## src/rtl/fetch_unit.sv

```systemverilog
// fetch_unit: instruction fetch stage. Issues sequential reads on the shared
// memory bus, queues {word, pc} pairs in a small prefetch FIFO and hands the
// head to the decoder over a valid/ready handshake. Branch redirect flushes
// the queue and reloads the PC; halt stops new fetches while the queue drains.
// Optional macro FETCH_STATS_EN adds fetch_words / stall_cycles counters.
module fetch_unit #(
  parameter int WORD_SIZE  = 32,
  parameter int ADDR_WIDTH = 16,
  parameter int FIFO_DEPTH = 4,
  parameter int RESET_PC   = 0
) (
  input  logic                            clk,
  input  logic                            rst,
  output logic [ADDR_WIDTH-1:0]           mem_addr,
  input  logic [WORD_SIZE-1:0]            mem_data,
  output logic                            mem_en,
  output logic                            mem_rd,
  output logic                            mem_wr,
  input  logic                            bus_gnt,
  input  logic                            halt,
  input  logic                            redirect,
  input  logic [ADDR_WIDTH-1:0]           redirect_pc,
  output logic [WORD_SIZE-1:0]            ir,
  output logic [ADDR_WIDTH-1:0]           ir_pc,
  output logic                            ir_valid,
  input  logic                            ir_ready,
  output logic [$clog2(FIFO_DEPTH):0]     fifo_count
`ifdef FETCH_STATS_EN
  ,
  output logic [31:0]                     fetch_words,
  output logic [31:0]                     stall_cycles
`endif
);

  localparam int PW = $clog2(FIFO_DEPTH);
  localparam int CW = PW + 1;

  typedef enum logic {RUN = 1'b0, HOLD = 1'b1} state_t;

  state_t                r_state;
  logic [ADDR_WIDTH-1:0] r_pc;
  logic [CW-1:0]         r_count;
  logic [PW-1:0]         r_wptr;
  logic [PW-1:0]         r_rptr;
  logic [WORD_SIZE-1:0]  r_word [FIFO_DEPTH];
  logic [ADDR_WIDTH-1:0] r_addr [FIFO_DEPTH];

  logic w_issue;
  logic w_pop;
  logic w_nonempty;

  // Issue only from RUN with free space counted before this cycle's pop;
  // reset is folded in so the strobes are low while rst is held.
  assign w_issue    = !rst && (r_state == RUN) && !halt && bus_gnt && !redirect &&
                      (r_count < CW'(FIFO_DEPTH));
  assign w_nonempty = (r_count != '0);
  assign w_pop      = w_nonempty && ir_ready;

  assign mem_addr   = r_pc;
  assign mem_en     = w_issue;
  assign mem_rd     = w_issue;
  assign mem_wr     = 1'b0;

  assign ir_valid   = w_nonempty;
  assign ir         = w_nonempty ? r_word[r_rptr] : '0;
  assign ir_pc      = w_nonempty ? r_addr[r_rptr] : '0;
  assign fifo_count = r_count;

  // Control: state, pc, occupancy and pointers; redirect beats push/pop/halt.
  always_ff @(posedge clk or posedge rst) begin
    if (rst) begin
      r_state <= RUN;
      r_pc    <= ADDR_WIDTH'(RESET_PC);
      r_count <= '0;
      r_wptr  <= '0;
      r_rptr  <= '0;
    end else if (redirect) begin
      r_pc    <= redirect_pc;
      r_count <= '0;
      r_wptr  <= '0;
      r_rptr  <= '0;
    end else begin
      r_state <= halt ? HOLD : RUN;
      if (w_issue) begin
        r_pc   <= r_pc + 1'b1;
        r_wptr <= r_wptr + 1'b1;
      end
      if (w_pop) r_rptr <= r_rptr + 1'b1;
      case ({w_issue, w_pop})
        2'b10:   r_count <= r_count + 1'b1;
        2'b01:   r_count <= r_count - 1'b1;
        default: r_count <= r_count;
      endcase
    end
  end

  // Storage: captures the returned word and its address at the write pointer.
  always_ff @(posedge clk) begin
    if (w_issue) begin
      r_word[r_wptr] <= mem_data;
      r_addr[r_wptr] <= r_pc;
    end
  end

`ifdef FETCH_STATS_EN
  logic w_stall;
  assign w_stall = !rst && (r_state == RUN) && !halt && !redirect && !w_issue;

  // Statistics: free-running, only reset clears them.
  always_ff @(posedge clk or posedge rst) begin
    if (rst) begin
      fetch_words  <= '0;
      stall_cycles <= '0;
    end else begin
      if (w_issue) fetch_words  <= fetch_words + 1'b1;
      if (w_stall) stall_cycles <= stall_cycles + 1'b1;
    end
  end
`endif

endmodule

```

## config.mk

```make
export PLATFORM = ihp-sg13g2
export DESIGN_NAME = fetch_unit
export DESIGN_NICKNAME = d
export VERILOG_FILES = /design/src/rtl/fetch_unit.sv
export SDC_FILE = /design/constraint.sdc
export NUM_CORES = 1
export LEC_CHECK = 0
export ABC_AREA = 0
export BUFFER_PORTS_ARGS = -buffer_cell sg13g2_buf_2
export CAP_MARGIN = 20
export CORE_AREA = 24 24 208 211
export CTS_CLUSTER_SIZE = 4
export DETAILED_ROUTE_END_ITERATION = 16
export DIE_AREA = 0 0 232 235
export PLACE_DENSITY = 0.88
export RECOVER_POWER = 50
export SYNTH_ARGS = -nofsm -noshare
export SYNTH_HDL_FRONTEND = slang
export SYNTH_SLANG_ARGS = --single-unit
```

## constraint.sdc

```tcl
create_clock -name clk -period 3.4 [get_ports clk]
set_input_delay 0.68 -clock clk [delete_from_list [all_inputs] [get_ports clk]]
set_output_delay 0.68 -clock clk [all_outputs]
set_load 0.1 [all_outputs]
```

==> results of run 1 <==
==> registers in the layout, indices dropped and copies added (netlist names) <==
signal	flops
r_word	128
r_addr	64
mem_addr	16
fifo_count	3
r_rptr	2
r_wptr	2
r_state	1
==> cell families after synthesis <==
family / count (synthesis)
AO/OA/AOI/OAI: 45
XOR/XNOR: 5
buffers and inverters: 77
flip-flops: 216
multiplexers: 234
other: 2
AND/OR/NAND/NOR: 129
==> area by class of cell <==
class	instances	area, µm²	share of cell area
Clock buffer	65	2750	0.118
Multi-Input combinational cell	413	6870	0.295
Tie cell	193	1400	0.0601
Sequential cell	216	10600	0.454
Timing Repair Buffer	197	1620	0.0694
Inverter	12	65.3	0.00280
==> per-stage QoR <==
step	utilization	setup WS (ns)	area, µm²	cells
6_report	0.698	0.820	23300	1096
5_1_grt	0.698	0.685	23300	1096
4_1_cts	0.700	0.819	23400	1096
3_5_place_dp	0.618	0.768	20600	1031
3_3_place_gp	0.618	0.816	20600	1031
2_1_floorplan	-	0.970	19600	899
==> cells in the final DEF (no fill, tap or decap), drive strengths merged, types with 12 or more instances in the layout <==
cell type,count
dfrbpq,216
buf,262
tiehi,192
inv,12
mux2,186
mux4,48
o21ai,23
nand2,21
nor2,21
and2,53
==> cell usage after synthesis, drive strengths merged, types with 6 or more instances <==
| library cell | instances |
|---|---|
| dfrbpq | 216 |
| mux2 | 186 |
| buf | 65 |
| and2 | 53 |
| mux4 | 48 |
| o21ai | 23 |
| nand2 | 21 |
| nor2 | 21 |
| inv | 12 |
| nand3 | 10 |
| a21oi | 9 |
| a22oi | 9 |
| nand4 | 6 |
| nor2b | 6 |
==> power by group through the flow <==
stage	Combinational (mW)	Clock [mW]	Sequential, mW
2_1_floorplan	0.387	0	3.86
3_3_place_gp	0.526	0	3.84
3_5_place_dp	0.536	0	3.85
4_1_cts	0.542	3.54	3.82
5_1_grt	0.575	3.65	3.84
6_report	0.541	3.53	3.82
==> layer usage <==
layer / part of all wire / global-route usage / up-vias
Metal1: - / - / 3363
Metal2: 0.53 / 0.203 / 2982
Metal3: 0.45 / 0.134 / 113
Metal4: 0.018 / 0 / 0
Metal5: 0 / 0 / -
==> worst max-delay path: cells and delay by family <==
kind / cells / cell delay [ns]
simple gates: 2 / 0.40
buf+inv: 5 / 0.81
==> worst max path at each step <==
stage,from,to,cells past startpoint
after floorplan,rst,mem_rd,7
after global placement,rst,r_word[0][9],8
after detailed placement,halt,r_word[0][7],8
after CTS,r_rptr[0],ir[25],5
after global routing,halt,r_word[0][10],8
final,halt,mem_rd,7
==> results.toml, run 1 <==
[power]
leakagePower_nw = 827
pwr-share-comb = 0.069
sequentialPowerShare = 0.484
ir_worst_vdd_uv = 2750
p_sw_frac = 0.168
powerDensity_nw_per_um2 = 339
power_mw = 7.89
p_sw_mw = 1.33
p_int_mw = 6.56
clkPwrFrac = 0.447

[sta]
slew_violations = 0
fin_hold_ws_ns = 0.285
finalSetupViolations = 0
fin_crit_ns = 2.58
setup-tns-final_ns = 0
relSlewSlack = 0.720
drv_fanout = 0
hold_violations = 0
skew_ns = 0.00592
timing.fmax_mhz = 388
rsz0062_at_grt = "false"
worst_pin_slew_ns = 0.702
post-route-period-util = 0.759

[die]
tap_cells = 0
core_um2 = 33400
dieArea_um2 = 54500
ios = 125
die_h_um = 235
dieWidth_um = 232
start_util = 0.547
row_count = 48

[status]
outcome = "finished, final reports clean"

[yosys]
synth_comb_area_leader = "multiplexers"
synth_compound_area_frac = 0.0243
synth_mux_area_frac = 0.285
synthDistinctLibCells = 35
synth_xor_area_frac = 0.00397
synthFlopType = "dfrbpq_1"
synth_top_cell_area_share = 0.579
synthSimpleGateAreaFrac = 0.0640
synth_top_area_cell = "dfrbpq_1"
yosysWarningCount = 1
synth_cells = 708
synth_area_um2 = 18300
synth_seq_cells = 216
avgSynthCellArea_um2 = 25.8
ys_top_cells_by_area = "dfrbpq_1, mux2_1, mux4_1, and2_1, buf_2"
seq_area_frac_synth = 0.579

[worst_setup_path]
r2r-end = "r_word[0][10]"
path_class = "in -> out"
crit_path_start_kind = "primary input"
critPathCaptureType = "output pin"
r2r_start = "fifo_count[2]"
path_cells = "buf_1 -> nor2_1 -> nand3_1 -> buf_1 -> inv_1 -> buf_1 -> buf_2"
cp.arrival_ns = 1.90
r2r_slack_ns = 1.02
path_max_fanout = 8
crit_top_cell = "buf_1"
r2r_cells = 7
critical-path-max-stage-delay_ns = 0.33
required_ns = 2.72
slowest_stage = "nand3_1"

[drt]
dr_total_vias = 6458
wl_metal3_um = 15500
drt-metal2-wl_um = 18100
drtPass1Iterations = 4
drtIter0Drc = 314
drt-total-wl_um = 34200
viasPerCell = 5.89
wl_metal4_um = 626
drc = 0
wl_per_cell_um = 31.2
postRouteAntennaNets = 0

[job]
drv_cap = 0

[layout]
diodes = 0
fill_cells = 1359
final_nets = 1150
layout-drive-gt1-share = 0.157
area_delta_synth_final_pct = 27.5

[clock_tree]
h-tree-depth = 3
clk_pin_slew_worst_paths_ns = 0.02
clk_path_buf_depth = 3
holdBufCountCts = 0
cts_num_sinks = 216
cts_tree = "built"
ctsResizeCount = 0
cts_made_buffers = 63
cts_setup_buffers = 0
root_buffer = "buf_8"
worstSkewPairLatency_ns = 0.32

[global_route]
antenna_found_initial = 0
grt_start_max_net_pins = 9
grt_pass1_vias = 7073
track_usage = 0.0824
grt_pass1_wl_um = 52000
grt-ovfl-total = 0

[placement]
port-buffer-count = 123
hpwl_um = 25100
routabilityCongestion = 0.538

[hold_path]
hp-start = "r_addr[3][12]"
hold_depth = 2
min_to = "r_addr[3][12]"
hp-class = "reg -> reg"
Power figures use the tool's default switching activity.
==> run 2, diff against run 1 <==
--- a/config.mk
+++ b/config.mk
@@ -8,10 +8,10 @@
 export ABC_AREA = 0
 export BUFFER_PORTS_ARGS = -buffer_cell sg13g2_buf_2
 export CAP_MARGIN = 20
-export CORE_AREA = 24 24 208 211
+export CORE_AREA = 24 24 213 216
 export CTS_CLUSTER_SIZE = 4
 export DETAILED_ROUTE_END_ITERATION = 16
-export DIE_AREA = 0 0 232 235
+export DIE_AREA = 0 0 237 240
 export PLACE_DENSITY = 0.88
 export RECOVER_POWER = 50
 export SYNTH_ARGS = -nofsm -noshare
==> constraint.sdc (replaced) <==
create_clock -name clk -period 2.25 [get_ports clk]
set_input_delay 0.45 -clock clk [delete_from_list [all_inputs] [get_ports clk]]
set_output_delay 0.45 -clock clk [all_outputs]
set_load 0.1 [all_outputs]
==> results.toml, run 2 (same netlist as run 1, synthesis figures left out) <==
[global_route]
gr-usage-metal4 = 0.000531
grt_start_max_net_pins = 9
track_usage = 0.0798
metal2_usage = 0.196
grt-ovfl-total = 0
grt_pass1_vias = 7105
grt_pass1_wl_um = 52500
use_metal3 = 0.129
antenna_found_initial = 0
grt_busiest_layer = "Metal2"

[drt]
wl_per_cell_um = 31.1
wl_metal3_um = 15400
drc = 0
drtIter0Drc = 313
wl_metal4_um = 496
viasPerCell = 5.78
drtPass1Iterations = 4
postRouteAntennaNets = 0
dr_total_vias = 6407
drt-total-wl_um = 34500
drt-metal2-wl_um = 18600

[worst_setup_path]
path_cells = "buf_4 -> buf_1 -> mux4_1 -> and2_1 -> buf_2"
path_max_fanout = 7
r2r-end = "r_addr[1][0]"
slowest_stage = "dfrbpq_1"
path_class = "reg -> out"
cpLargestDelayFamily = "buffers and inverters"
r2r_slack_ns = 0.28
crit_buf_inv = 3
required_ns = 1.80
critPathCaptureType = "output pin"
crit_path_start_kind = "flop"
r2r_cells = 8
r2r_start = "fifo_count[2]"
cp.arrival_ns = 1.62
critical-path-max-stage-delay_ns = 0.31

[clock_tree]
clk_pin_slew_worst_paths_ns = 0.02
h-tree-depth = 3
root_buffer = "buf_8"
holdBufCountCts = 0
cts_num_sinks = 216
cts_setup_buffers = 0
cts_tree = "built"
worstSkewPairLatency_ns = 0.32
clk_path_buf_depth = 3
cts_made_buffers = 63

[die]
ios = 125
dieWidth_um = 237
core_um2 = 35700
dieArea_um2 = 56900
tap_cells = 0
row_count = 50
die_h_um = 240
start_util = 0.512

[layout]
regArea_um2 = 10600
layout-drive-gt1-share = 0.165
largest_register = "r_word"
final_nets = 1162
diodes = 0
fill_cells = 1534
largest_register_ffs = 128
final_common_cell = "dfrbpq_1"
area_delta_synth_final_pct = 28.6
final_cell_mix = "dfrbpq_1, tiehi, mux2_1"
multiInputGateArea_um2 = 6860

[sta]
drv_fanout = 0
fin_crit_ns = 2.07
post-route-period-util = 0.922
timing.fmax_mhz = 482
rsz0062_at_grt = "false"
relSlewSlack = 0.809
finalSetupViolations = 0
slew_violations = 0
setup-tns-final_ns = 0
fin_ws_ns = 0.176
hold_violations = 0
skew_ns = 0.0109
fin_hold_ws_ns = 0.291
worst_pin_slew_ns = 0.480

[hold_path]
hp-start = "r_addr[3][15]"
hp-class = "reg -> reg"
hold_depth = 2
min_to = "r_addr[3][15]"

[power]
powerDensity_nw_per_um2 = 507
leakagePower_nw = 962
ir_worst_vdd_uv = 17100

[placement]
dp_slack_ns = 0.406
port-buffer-count = 123
routabilityCongestion = 0.529
hpwl_um = 25600

[job]
drv_cap = 0

[status]
outcome = "finished, final reports clean"
## run 2: power by group
part           internal (mW)  switching, mW
clock network           3.87           1.45
logic                  0.413          0.411
registers               5.63          0.140
## run 2: what timing repair did
action | in CTS | in global routing
resized for setup | 0 | 1
endpoints found under the hold margin | 0 | 0
setup endpoints to repair | 0 | 2
## run 2: through the flow
stage / std cells / cell area, µm² / power (mW) / util
floorplan: 899 / 19600 / 6.42 / -
global placement: 1043 / 20800 / 6.60 / 0.585
detailed placement: 1043 / 20800 / 6.63 / 0.585
CTS: 1108 / 23600 / 11.9 / 0.662
global route: 1108 / 23500 / 12.2 / 0.659
finish: 1108 / 23500 / 11.9 / 0.659
## run 2: tightest hold or removal path: stages, from the launching register on
cell and delay (ns):
dfrbpq_1 0.18, nand2_1 0.04, o21ai_1 0.04
## run 2: layout make-up
type                            count  area share
Sequential cell                   216       0.451
Inverter                           12     0.00278
Multi-Input combinational cell    413       0.292
Tie cell                          193      0.0596
Clock buffer                       65       0.117
Timing Repair Buffer              209      0.0777
## run 2: how the worst max path moves through the flow
stage | cells past startpoint | end | start
6_report | 5 | ir_pc[9] | r_rptr[0]
5_1_grt | 8 | r_addr[1][2] | fifo_count[2]
4_1_cts | 5 | ir[0] | r_rptr[0]
3_5_place_dp | 9 | r_addr[1][0] | redirect
3_3_place_gp | 9 | r_addr[1][4] | redirect
2_1_floorplan | 4 | ir_pc[10] | fifo_count[0]
## run 2: layer usage
metal   up-vias  share of wire
Metal5        -       0.000087
Metal3       87           0.45
Metal4        2          0.014
Metal1     3378              -
Metal2     2940           0.54
